$ cat src/rtl/seg_595_receiver.sv
// Receiver for the 74HC595 display link: oversamples ds/shcp/stcp/oe,
// rebuilds latched frames and mirrors the 6-digit segment table.
module seg_595_receiver #(
  parameter int FRAME_BITS  = 14,
  parameter int SYNC_STAGES = 2
) (
  input  logic        sys_clk,
  input  logic        sys_rst,
  input  logic        ds,
  input  logic        shcp,
  input  logic        stcp,
  input  logic        oe,
  output logic [7:0]  seg_q,
  output logic [5:0]  sel_q,
  output logic [47:0] digits,
  output logic        frame_vld,
  output logic        frame_err
);

  localparam int NS = SYNC_STAGES;
  localparam logic [4:0] FB = 5'(FRAME_BITS);

  logic [NS-1:0] ds_sync_q, ds_sync_d;
  logic [NS-1:0] shcp_sync_q, shcp_sync_d;
  logic [NS-1:0] stcp_sync_q, stcp_sync_d;
  logic [NS-1:0] oe_sync_q, oe_sync_d;
  logic          shcp_hist_q, shcp_hist_d;
  logic          stcp_hist_q, stcp_hist_d;

  logic [FRAME_BITS-1:0] sr_q, sr_d;
  logic [FRAME_BITS-1:0] lat_q, lat_d;
  logic [4:0]            bit_cnt_q, bit_cnt_d;
  logic                  lat_evt_q, lat_evt_d;
  logic                  lat_ok_q, lat_ok_d;
  logic                  upd_q, upd_d;
  logic                  frame_vld_q, frame_vld_d;
  logic                  frame_err_q, frame_err_d;
  logic [7:0]            seg_r_q, seg_r_d;
  logic [5:0]            sel_r_q, sel_r_d;
  logic [47:0]           digits_q, digits_d;

  logic       ds_s, shcp_s, stcp_s, oe_s;
  logic       shcp_rise, stcp_rise;
  logic [4:0] cnt_inc, cnt_used;
  logic [5:0] lat_sel;
  logic       sel_onehot;

  always_comb begin
    ds_sync_d   = {ds_sync_q[NS-2:0], ds};
    shcp_sync_d = {shcp_sync_q[NS-2:0], shcp};
    stcp_sync_d = {stcp_sync_q[NS-2:0], stcp};
    oe_sync_d   = {oe_sync_q[NS-2:0], oe};
    ds_s        = ds_sync_q[NS-1];
    shcp_s      = shcp_sync_q[NS-1];
    stcp_s      = stcp_sync_q[NS-1];
    oe_s        = oe_sync_q[NS-1];
    shcp_hist_d = shcp_s;
    stcp_hist_d = stcp_s;
    shcp_rise   = shcp_s & ~shcp_hist_q;
    stcp_rise   = stcp_s & ~stcp_hist_q;
  end

  // Shift happens before latch so a tied shcp/stcp edge includes the new bit
  always_comb begin
    cnt_inc   = (bit_cnt_q == 5'd31) ? 5'd31 : bit_cnt_q + 5'd1;
    cnt_used  = shcp_rise ? cnt_inc : bit_cnt_q;
    sr_d      = shcp_rise ? {sr_q[FRAME_BITS-2:0], ds_s} : sr_q;
    bit_cnt_d = stcp_rise ? 5'd0 : cnt_used;
    lat_d     = stcp_rise ? sr_d : lat_q;
    lat_evt_d = stcp_rise;
    lat_ok_d  = stcp_rise && (cnt_used == FB);
  end

  always_comb begin
    lat_sel     = lat_q[13:8];
    sel_onehot  = (lat_sel != 6'd0) &&
                  ((lat_sel & (lat_sel - 6'd1)) == 6'd0);
    frame_vld_d = lat_evt_q & lat_ok_q;
    frame_err_d = lat_evt_q & ~lat_ok_q;
    seg_r_d     = oe_s ? 8'h00 : lat_q[7:0];
    sel_r_d     = oe_s ? 6'h00 : lat_sel;
    upd_d       = lat_evt_q & sel_onehot;
    digits_d    = digits_q;
    if (upd_q) begin
      for (int i = 0; i < 6; i++) begin
        if (lat_sel[i]) digits_d[8*i +: 8] = lat_q[7:0];
      end
    end
  end

  always_ff @(posedge sys_clk or posedge sys_rst) begin
    if (sys_rst) begin
      ds_sync_q   <= '0;
      shcp_sync_q <= '0;
      stcp_sync_q <= '0;
      oe_sync_q   <= '1;
      shcp_hist_q <= 1'b0;
      stcp_hist_q <= 1'b0;
      sr_q        <= '0;
      lat_q       <= '0;
      bit_cnt_q   <= 5'd0;
      lat_evt_q   <= 1'b0;
      lat_ok_q    <= 1'b0;
      upd_q       <= 1'b0;
      frame_vld_q <= 1'b0;
      frame_err_q <= 1'b0;
      seg_r_q     <= 8'h00;
      sel_r_q     <= 6'h00;
      digits_q    <= '0;
    end else begin
      ds_sync_q   <= ds_sync_d;
      shcp_sync_q <= shcp_sync_d;
      stcp_sync_q <= stcp_sync_d;
      oe_sync_q   <= oe_sync_d;
      shcp_hist_q <= shcp_hist_d;
      stcp_hist_q <= stcp_hist_d;
      sr_q        <= sr_d;
      lat_q       <= lat_d;
      bit_cnt_q   <= bit_cnt_d;
      lat_evt_q   <= lat_evt_d;
      lat_ok_q    <= lat_ok_d;
      upd_q       <= upd_d;
      frame_vld_q <= frame_vld_d;
      frame_err_q <= frame_err_d;
      seg_r_q     <= seg_r_d;
      sel_r_q     <= sel_r_d;
      digits_q    <= digits_d;
    end
  end

  assign seg_q     = seg_r_q;
  assign sel_q     = sel_r_q;
  assign digits    = digits_q;
  assign frame_vld = frame_vld_q;
  assign frame_err = frame_err_q;

endmodule

$ cat config.mk
export PLATFORM = ihp-sg13g2
export DESIGN_NAME = seg_595_receiver
export DESIGN_NICKNAME = d
export VERILOG_FILES = /design/src/rtl/seg_595_receiver.sv
export SDC_FILE = /design/constraint.sdc
export NUM_CORES = 1
export LEC_CHECK = 0
export BUFFER_PORTS_ARGS = -buffer_cell sg13g2_buf_2
export CORE_MARGIN = 25
export CORE_UTILIZATION = 55
export DETAILED_ROUTE_END_ITERATION = 10
export GPL_ROUTABILITY_DRIVEN = 0
export MAX_ROUTING_LAYER = Metal4
export PLACE_DENSITY_LB_ADDON = 0.3
export SLEW_MARGIN = 20
export SYNTH_ARGS = -nofsm -noshare
export SYNTH_HDL_FRONTEND = slang
export SYNTH_SLANG_ARGS = --single-unit
$ cat constraint.sdc
create_clock -name sys_clk -period 3.1 [get_ports sys_clk]
set_clock_uncertainty 0.05 [all_clocks]
set_input_delay 0.155 -clock sys_clk [delete_from_list [all_inputs] [get_ports sys_clk]]
set_output_delay 0.155 -clock sys_clk [all_outputs]
set_load 0.02 [all_outputs]
Word-level counts from Yosys, hierarchy flattened
Cells that the tools add are included. W data, S select, Z words.

Register bits: 110. Latch bits: 0. RAM bits: 0. Memory bits (read-only): 0. Input port bits: 6. Output and inout port bits: 64. Word-level logic and storage cells: 51. Memories: 0.

$add $sub $neg: 2. Multiply operators: 0. Divide/modulo/power cells: 0. Order comparisons: 0. Eq/ne operators: 2. Shifts and indexed selects: 0. Multiplexer cells: 6. Bitwise logic cells: 9. Reductions and logical operators: 10.

Operator list (count): $mux W5 (3); $mux W14 (1); $reduce_and A2 Y1 (6); $mux W8 (1); $and A6 B6 Y6 (1); $logic_not A6 Y1 (1); $mux W6 (1); $reduce_bool A6 Y1 (1); $sub A6 B1 Y6 const B (1); $add A5 B1 Y5 const B (1); $and A1 B1 Y1 (5); $eq A5 B4 Y1 const B (1); $eq A5 B5 Y1 const B (1); $not A1 Y1 (3); $logic_and A1 B1 Y1 (2).

Longest topological paths before layout
Gate-level depths: netlist of the first run.

Depth in word-level cells: 5. Mapped depth: 6.

Worst setup path after synthesis of the first run
Ideal clock, no wire load.

Path type: register to register. From: reg shcp_sync_q[1]. To: reg lat_q[1]. Arrival time: 0.732 ns. Path slack: 2.196 ns. Stages on the path, launching flop included: 6. Buffers on the path: 2. Period minus slack after synthesis: 0.904 ns. Cell sequence: dfrbpq_1 > nor2b_1 > buf_4 > buf_8 > mux2_1 > mux2_1.

Cells in the longest elaborated chain, start to end: 2.

Ends and longest elaborated chain: start: declaration (line 24) `logic [NS-1:0] shcp_sync_q, shcp_sync_d;`; start signal: assignment (line 112) `shcp_sync_q <= shcp_sync_d;`; $and A1 B1 Y1 (line 59) `shcp_rise = shcp_s & ~shcp_hist_q;`; $mux W14 (line 67) `sr_d = shcp_rise ? {sr_q[FRAME_BITS-2:0], ds_s} : sr_q;`; net sr_d[1] (line 30) `logic [FRAME_BITS-1:0] sr_q, sr_d;`; end signal: assignment (line 118) `lat_q <= lat_d;`; end: declaration (line 31) `logic [FRAME_BITS-1:0] lat_q, lat_d;`.

The timed path passes the listed nets, and every way through them passes these cells. A chain may end at the register's enable or synchronous reset.

Worst setup path in the final report of the first run
From: reg stcp_sync_q[1]. To: reg lat_ok_q.

Cells in the longest elaborated chain, start to end: 2.

Ends and longest elaborated chain: start: declaration (line 25) `logic [NS-1:0] stcp_sync_q, stcp_sync_d;`; start signal: assignment (line 113) `stcp_sync_q <= stcp_sync_d;`; $and A1 B1 Y1 (line 60) `stcp_rise = stcp_s & ~stcp_hist_q;`; $logic_and A1 B1 Y1 (line 71) `lat_ok_d = stcp_rise && (cnt_used == FB);`; net lat_ok_d (line 34) `logic lat_ok_q, lat_ok_d;`; end signal: assignment (line 121) `lat_ok_q <= lat_ok_d;`; end: declaration (line 34).

The timed path passes the listed nets, and every way through them passes these cells.

==> results of run 1 <==
sequential cells by signal (all words and copies together), names as in the netlist, 2 cells and up:
| register | flops |
|---|---|
| lat_q | 14 |
| shcp_sync_q | 2 |
| bit_cnt_q | 5 |
| stcp_sync_q | 2 |
| oe_sync_q | 2 |
| digits | 48 |
| sr_q | 14 |
| seg_q | 8 |
| sel_q | 6 |
| ds_sync_q | 2 |
Yosys cell counts (all sizes together):
library cell | n | area share
a21oi | 5 | 0.0061
and2 | 16 | 0.020
and3 | 1 | 0.0017
buf | 6 | 0.0096
dfrbpq | 110 | 0.73
inv | 5 | 0.0037
mux2 | 77 | 0.19
nand2 | 9 | 0.012
nand3 | 2 | 0.0025
nand3b | 1 | 0.0017
nor2 | 6 | 0.0059
nor2b | 4 | 0.0049
nor3 | 7 | 0.0086
o21ai | 3 | 0.0037
or2 | 1 | 0.0012
xor2 | 1 | 0.0020
worst paths after layout:
check / start / end / slack, ns / cells past startpoint
worst max-delay path: stcp_sync_q[1] / lat_ok_q / 1.68 / 5
min in group sys_clk: shcp_sync_q[0] / shcp_sync_q[1] / 0.14 / 0
max in group asynchronous: sys_rst / digits[47] / 2.14 / 5
worst max register to register: stcp_sync_q[1] / lat_ok_q / 1.68 / 5
worst min-delay path: sys_rst / digits[24] / 0.11 / 2
worst min register to register: shcp_sync_q[0] / shcp_sync_q[1] / 0.14 / 0
power groups by stage:
stage	sequential, mW	clock [mW]	combinational, mW
after global placement	2.69	0	0.689
after CTS	2.68	0.714	0.709
after detailed placement	2.70	0	0.702
final	2.67	0.703	0.689
after global routing	2.72	0.765	0.751
after floorplan	2.77	0	0.321
layout make-up:
type,instances,area (um^2)
inverter,5,27.2
sequential,110,5390
multi-input combinational,133,1910
clock inverter,2,10.9
timing repair buffer,93,836
fill,571,4490
clock buffer,17,392
cells in the final DEF (no fill, tap or decap):
cell type        n
dfrbpq_1       110
mux2_1          76
buf_2           69
buf_1           20
and2_1          16
buf_8           16
inv_1            7
nor3_1           7
nand2_2          6
nor2_1           6
a21oi_1          5
nor2b_1          4
dlygate4sd3_1    4
nand2_1          3
o21ai_1          3
nand3_1          2
nand3b_1         1
or2_1            1
and3_1           1
mux2_2           1
xor2_1           1
buf_4            1
worst register-to-register path, delay by kind of cell (launching register included):
family	cells	stage delay, ns
buffers and inverters	2	0.49
DFF	1	0.18
and+or+nand+nor	3	0.57
kinds of logic (layout without fill, tap and decap cells):
logic type | count (synthesis) | in the layout
DFF | 110 | 110
buffers and inverters | 11 | 117
muxes | 77 | 77
and+or+nand+nor | 47 | 47
xor gates and xnor gates | 1 | 1
AOI/OAI and AO/OA | 8 | 8
routing by layer:
metal / vias up / wire [um] / global-route usage
Metal1: 1179 / - / -
Metal2: 1014 / 6810 / 0.161
Metal3: 21 / 4870 / 0.0876
Metal4: 0 / 96 / 0
Metal5: - / 0 / -
per-stage QoR:
step	setup WS [ns]	instances	hold WS (ns)	area, um^2
6_report	1.68	360	0.106	8570
5_1_grt	1.52	360	0.107	8570
4_1_cts	1.67	360	0.103	8570
3_5_place_dp	1.69	337	0.134	8100
3_3_place_gp	1.73	337	0.135	8100
2_1_floorplan	0.799	254	0.134	7400
==> run summary, run 1 <==
status: finished, violations left
failing checks: fanout limit
Worst setup SP type: flip-flop
Clk pwr share: 0.173
Hold Path Class: input port to async pin
CP Max Fanout: 8
setup violators final: 0
postcts setup bufs: 0
Worst-Skew Late Latency: 0.34 ns
Setup crit end kind: flip-flop
Fin Setup TNS: 0 ns
Pleak: 346 nW
largest family of logic cells by synthesized area: multiplexers
Seq/Total Area, Yosys: 0.728
Slew Viols, Final: 0
Vias/cell: 6.15
initial core utilization: 0.567
Num CTS Buffers: 17
Die Y: 166 um
share of layout cells above drive strength 1: 0.258
CTS Root Cell: buf_4
Die Wd: 166 um
CTS max path bufs: 2
Worst EP required: 3.26 ns
drt first-iter violations: 125
Clock Sinks: 110
# port buffers: 69
row count: 30
CP max stage cell: nor2b_1
Most Frequent Cell on Critical Path: buf_1
DRC viols: 0
family with the most delay on the worst path: simple AND/OR/NAND/NOR gates
Layout Utilization: 0.656
Max Fclk: 0.702 GHz
# IOs: 70
compound-gate portion of the synthesized area: 0.00981
post-synthesis simple-gate area fraction: 0.0579
vias in the first global route: 2416
Mapped Nets: 260
Synth Warn #: 1
Routed Antenna Nets: 0
CTS tree: built
DP HPWL: 8.81 mm
fin crit share: 0.459
vias: 2214
first-pass iteration count of the detailed router: 4
unrepaired setup endpoints after global routing: false
pins over their fanout limit: 1
Sw Pwr: 0.839 mW
WL final: 11.8 mm
H-tree Lvls: 4
Worst Path Arrival: 1.58 ns
area delta synth->final: 15.8%
mux contribution to synthesized area: 0.189
critical path's largest stage delay: 0.38 ns
TAP cells: 0
crit path kind: flip-flop to flip-flop
sw frac: 0.206
final hold violation count: 0
Design Power: 4.07 mW
Logic pwr share: 0.169
XOR/XNOR Fraction of Synth Area: 0.00196
global route total overflow: 0
largest net degree at the start of global routing: 17
Max-slew headroom: 0.825
first-pass GRT wire length: 18.4 mm
pwr dens: 475 mW/mm^2
Resized Gates After CTS: 0
worst vdd ir: 7.37 mV
Seq cells post-synth: 110
max_cap viols: 0
worst path cell trace: nor2b_1, buf_1, buf_1, nand3_1, nor3_1
WL/cell: 32.7 um
Mean Syn Cell Area: 29.1 um^2
Reg power frac: 0.658
Worst Path Buf+Inv: 2
GR Util All Layers: 0.0833
worst-margin pin slew: 0.438 ns
floorplan core area: 0.0131 mm^2
fin crit period: 1.42 ns
initial antenna violation count: 0
Synth Instances: 254
Syn Std Cell Area: 0.00740 mm^2
Inserted Diodes: 0
hold bufs inserted after CTS: 4
Clk pin slew, worst setup/hold paths: 0.04 ns
P_int: 3.23 mW
fin nets: 366
post-synth cell types: 21
Die Area: 0.0276 mm^2
(Power assumes the default switching activity.)
==> run 2, diff against run 1 <==
CORE_UTILIZATION = 49   (was 55)
clock period = 1.3 ns   (was 3.1 ns; I/O delays follow)
==> run 2 against run 1 <==
The flow still finishes with violations (fanout limit). Total power grew 140%. Fmax up 28%. First-iteration DRC count shrank 20%. Cell area up 1.3%. Combinational power is 140% higher. Worst hold slack gained 0.029 ns. Critical path depth is 1 lower. Non-clock buffer count increased by 12. Global-route usage fell by 0.79 points. Count of clock-buffer cells in the layout is the same. Sequential share of layout area decreased by 0.83 points. Critical endpoint is now lat_q[10]. Highest routed layer unchanged.
==> run summary, run 2 (synthesis results as in run 1) <==
H-tree Lvls: 4
Num CTS Buffers: 17
# IOs: 70
first-pass GRT wire length: 18.0 mm
row count: 32
FF+latch area: 0.00539 mm^2
vias in the first global route: 2427
worst vdd ir: 10.2 mV
critical path's largest stage delay: 0.23 ns
Finished Layout Cells: 372
Setup crit end kind: flip-flop
largest net degree at the start of global routing: 17
status: finished, violations left
WL/cell: 31.7 um
area of the multi-input gates: 0.00191 mm^2
CP Max Fanout: 8
floorplan core area: 0.0148 mm^2
initial antenna violation count: 0
Fillers: 726
worst path cell trace: nor2b_1, buf_2, mux2_1, mux2_1
worst hold slack: 0.135 ns
setup violators final: 0
Resized Gates After CTS: 0
# port buffers: 69
Die Area: 0.0299 mm^2
CTS Root Cell: buf_4
crit path kind: flip-flop to flip-flop
commonest cells after routing, fill and taps aside: dfrbpq_1, mux2_1, buf_2
Clock Sinks: 110
CTS max path bufs: 2
drt first-iter violations: 100
Inserted Diodes: 0
Fin Setup TNS: 0 ns
share of layout cells above drive strength 1: 0.269
fin crit period: 1.12 ns
instance area at placement: 0.00820 mm^2
commonest non-fill, non-tap cell in the layout: dfrbpq_1
Hold Path Class: input port to flip-flop
Worst Path Arrival: 1.29 ns
Worst-Skew Late Latency: 0.34 ns
CTS tree: built
Clk pin slew, worst setup/hold paths: 0.04 ns
Worst setup SP type: flip-flop
GR Util All Layers: 0.0754
postcts setup bufs: 0
Most Frequent Cell on Critical Path: mux2_1
Max Fclk: 0.895 GHz
worst-margin pin slew: 0.261 ns
worst setup margin: 0.183 ns
fin nets: 378
TAP cells: 0
unrepaired setup endpoints after global routing: false
DP HPWL: 8.87 mm
first-pass iteration count of the detailed router: 4
CP max stage cell: nor2b_1
Pleak: 444 nW
Routed Antenna Nets: 0
vias: 2213
Worst EP required: 1.47 ns
pins over their fanout limit: 1
WL final: 11.8 mm
failing checks: fanout limit
Vias/cell: 5.95
hold bufs inserted after CTS: 5
global route total overflow: 0
Worst Path Buf+Inv: 1
max FFs per register: 48
DRC viols: 0
Slew Viols, Final: 0
Design Area, Final: 0.00868 mm^2
max_cap viols: 0
area delta synth->final: 17.3%
initial core utilization: 0.500
Die Wd: 173 um
final hold violation count: 0
family with the most delay on the worst path: multiplexers
pwr dens: 1120 mW/mm^2
fin crit share: 0.859
Post-Place Cells: 348
Die Y: 173 um
pre-CTS setup slack: 0.190 ns
Max-slew headroom: 0.896
## run 2: changes by cell type in the layout (fill, tap and decap cells not counted)
cell	previous run	this run
buf_1	20	25
buf_2	69	74
buf_4	1	2
dlygate4sd3_1	4	5
inv_1	7	6
inv_2	0	1
## run 2: stage by stage
| step | total power [mW] | util |
|---|---|---|
| floorplan | 7.36 | - |
| global placement | 8.06 | 0.553 |
| detailed placement | 8.11 | 0.554 |
| CTS | 9.79 | 0.587 |
| global route | 10.1 | 0.587 |
| finish | 9.69 | 0.587 |
## run 2: per-layer routing
metal,routed length (um),track usage,vias up
Metal4,81,0,0
Metal1,-,-,1202
Metal2,6810,0.142,998
Metal3,4920,0.0822,13
Metal5,0,-,-
## run 2: power by group
group | switching (mW) | internal [mW]
sequential | 0.456 | 5.91
clock | 0.741 | 0.934
combinational | 0.789 | 0.865
total | 1.99 | 7.71
## run 2: final cells by class
class | count | area share
Sequential cell | 110 | 0.621
Inverter | 5 | 0.00334
Multi-Input combinational cell | 133 | 0.220
Timing Repair Buffer | 105 | 0.109
Clock buffer | 17 | 0.0451
Clock inverter | 2 | 0.00125
## run 2: path summary, 6_finish.rpt
| kind | startpoint | to | slack, ns | depth (start not counted) |
|---|---|---|---|---|
| hold / removal | ds | ds_sync_q[0] | 0.14 | 2 |
| hold reg to reg | shcp_sync_q[0] | shcp_sync_q[1] | 0.14 | 0 |
| min in group asynchronous | sys_rst | digits[34] | 0.31 | 3 |
| setup / recovery | shcp_sync_q[1] | lat_q[10] | 0.18 | 4 |
| max in group asynchronous | sys_rst | sel_q[1] | 0.31 | 6 |
| setup reg to reg | shcp_sync_q[1] | lat_q[10] | 0.18 | 4 |
==> run 3, diff against run 2 <==
CORE_UTILIZATION = 46   (was 49)
==> run 3 against run 2 <==
The flow still finishes with violations (fanout limit). Non-clock buffer count is 5 lower. Register-to-register slack better by 0.03 ns. Core utilization is 3.8 points lower. Clock power hardly changed. Critical endpoint is now lat_q[1].
==> run summary, run 3 (synthesis results as in run 1) <==
pins over their fanout limit: 1
area delta synth->final: 16.8%
postcts setup bufs: 0
initial core utilization: 0.470
worst-margin pin slew: 0.262 ns
CTS max path bufs: 2
Die Area: 0.0313 mm^2
commonest cells after routing, fill and taps aside: dfrbpq_1, mux2_1, buf_2
CP Capture Point: lat_q[1]
r2r endpoint: lat_q[1]
Vias/cell: 6.03
Die Y: 177 um
DRC viols: 0
family with the most delay on the worst path: multiplexers
first-pass iteration count of the detailed router: 2
max_cap viols: 0
Die Wd: 177 um
area of the multi-input gates: 0.00191 mm^2
Slew Viols, Final: 0
Routed Antenna Nets: 0
row count: 33
TAP cells: 0
vias: 2212
pwr dens: 1120 mW/mm^2
Resized Gates After CTS: 0
initial antenna violation count: 0
global route total overflow: 0
Worst EP required: 1.47 ns
worst vdd ir: 12.3 mV
status: finished, violations left
cell count along the critical path: 4
Max Fclk: 0.918 GHz
share of layout cells above drive strength 1: 0.270
vias in the first global route: 2469
floorplan core area: 0.0157 mm^2
Max-slew headroom: 0.895
GR Util All Layers: 0.0740
Num CTS Buffers: 17
CTS Root Cell: buf_4
DP HPWL: 8.74 mm
Worst Path Arrival: 1.26 ns
first-pass GRT wire length: 18.1 mm
Clock Sinks: 110
unrepaired setup endpoints after global routing: false
CP max stage cell: nor2b_1
FF+latch area: 0.00539 mm^2
crit path kind: flip-flop to flip-flop
worst setup margin: 0.210 ns
# IOs: 70
WL/cell: 32.3 um
# port buffers: 69
Clk pin slew, worst setup/hold paths: 0.04 ns
setup violators final: 0
failing checks: fanout limit
Fillers: 803
Inserted Diodes: 0
Most Frequent Cell on Critical Path: mux2_1
CP Max Fanout: 6
CTS tree: built
Hold Path Class: input port to async pin
fin crit period: 1.09 ns
fin crit share: 0.838
Setup crit end kind: flip-flop
WL final: 11.8 mm
Worst Path Buf+Inv: 1
Worst-Skew Late Latency: 0.34 ns
commonest non-fill, non-tap cell in the layout: dfrbpq_1
critical path's largest stage delay: 0.23 ns
R2R cell count: 4
Worst R2R Setup Slack: 0.21 ns
fin nets: 373
reg2reg start: shcp_sync_q[1]
max FFs per register: 48
crit path from: shcp_sync_q[1]
Pleak: 504 nW
pre-CTS setup slack: 0.216 ns
largest net degree at the start of global routing: 17
H-tree Lvls: 4
final hold violation count: 0
worst path cell trace: nor2b_1, buf_2, mux2_1, mux2_1
drt first-iter violations: 92
Layout Utilization: 0.549
Worst setup SP type: flip-flop
Fin Setup TNS: 0 ns
## run 3: changes by cell type in the layout (fill, tap and decap cells not counted), sizes merged
cell	before	now
dlygate4sd3	5	4
buf	117	113
## run 3: stage by stage
stage | hold WS, ns | instances | power [mW] | instance area, um^2
finish | 0.0468 | 367 | 9.69 | 8640
global placement | 0.107 | 344 | 8.08 | 8170
global route | 0.0531 | 367 | 10.1 | 8640
floorplan | 0.0472 | 254 | 7.36 | 7400
detailed placement | 0.107 | 344 | 8.11 | 8170
CTS | 0.0603 | 367 | 9.80 | 8640
## run 3: final cells by class
type,instances,area share
repair buffers,100,0.105
clock buffers,17,0.0453
multi-input cells,133,0.221
clock inverters,2,0.00126
flip-flops and latches,110,0.624
inverters,5,0.00336
## run 3: worst reg2reg max path, delay by kind of cell, from the launching register on
kind,cells,stage delay (ns)
muxes,2,0.30
buffers and inverters,1,0.19
and+or+nand+nor,1,0.23
DFF,1,0.20
## run 3: what timing repair did
action                                 4_1_cts  5_1_grt
endpoints found under the hold margin        4        0
hold buffers                                 4        0
setup endpoints to repair                    0        0
## run 3: how the worst min path moves through the flow
stage | startpoint | cells past startpoint | endpoint | slack (ns)
after floorplan | ds | 0 | ds_sync_q[0] | 0.05
after global placement | stcp | 1 | stcp_sync_q[0] | 0.11
after detailed placement | stcp | 1 | stcp_sync_q[0] | 0.11
after CTS | sys_rst | 3 | sel_q[5] | 0.06
after global routing | sys_rst | 3 | sel_q[5] | 0.05
final | sys_rst | 3 | sel_q[5] | 0.05
## run 3: per-layer routing
layer,GRT usage,wire length (um),vias up,part of all wire
Metal4,0.00100,50,0,0.0042
Metal1,-,-,1198,-
Metal5,-,0,-,0
Metal3,0.0804,5010,2,0.42
Metal2,0.139,6780,1012,0.57
## run 3: where the power goes
part | switching [mW] | total, mW | internal [mW]
combinational | 0.774 | 1.64 | 0.861
clock | 0.752 | 1.69 | 0.934
sequential | 0.462 | 6.37 | 5.91
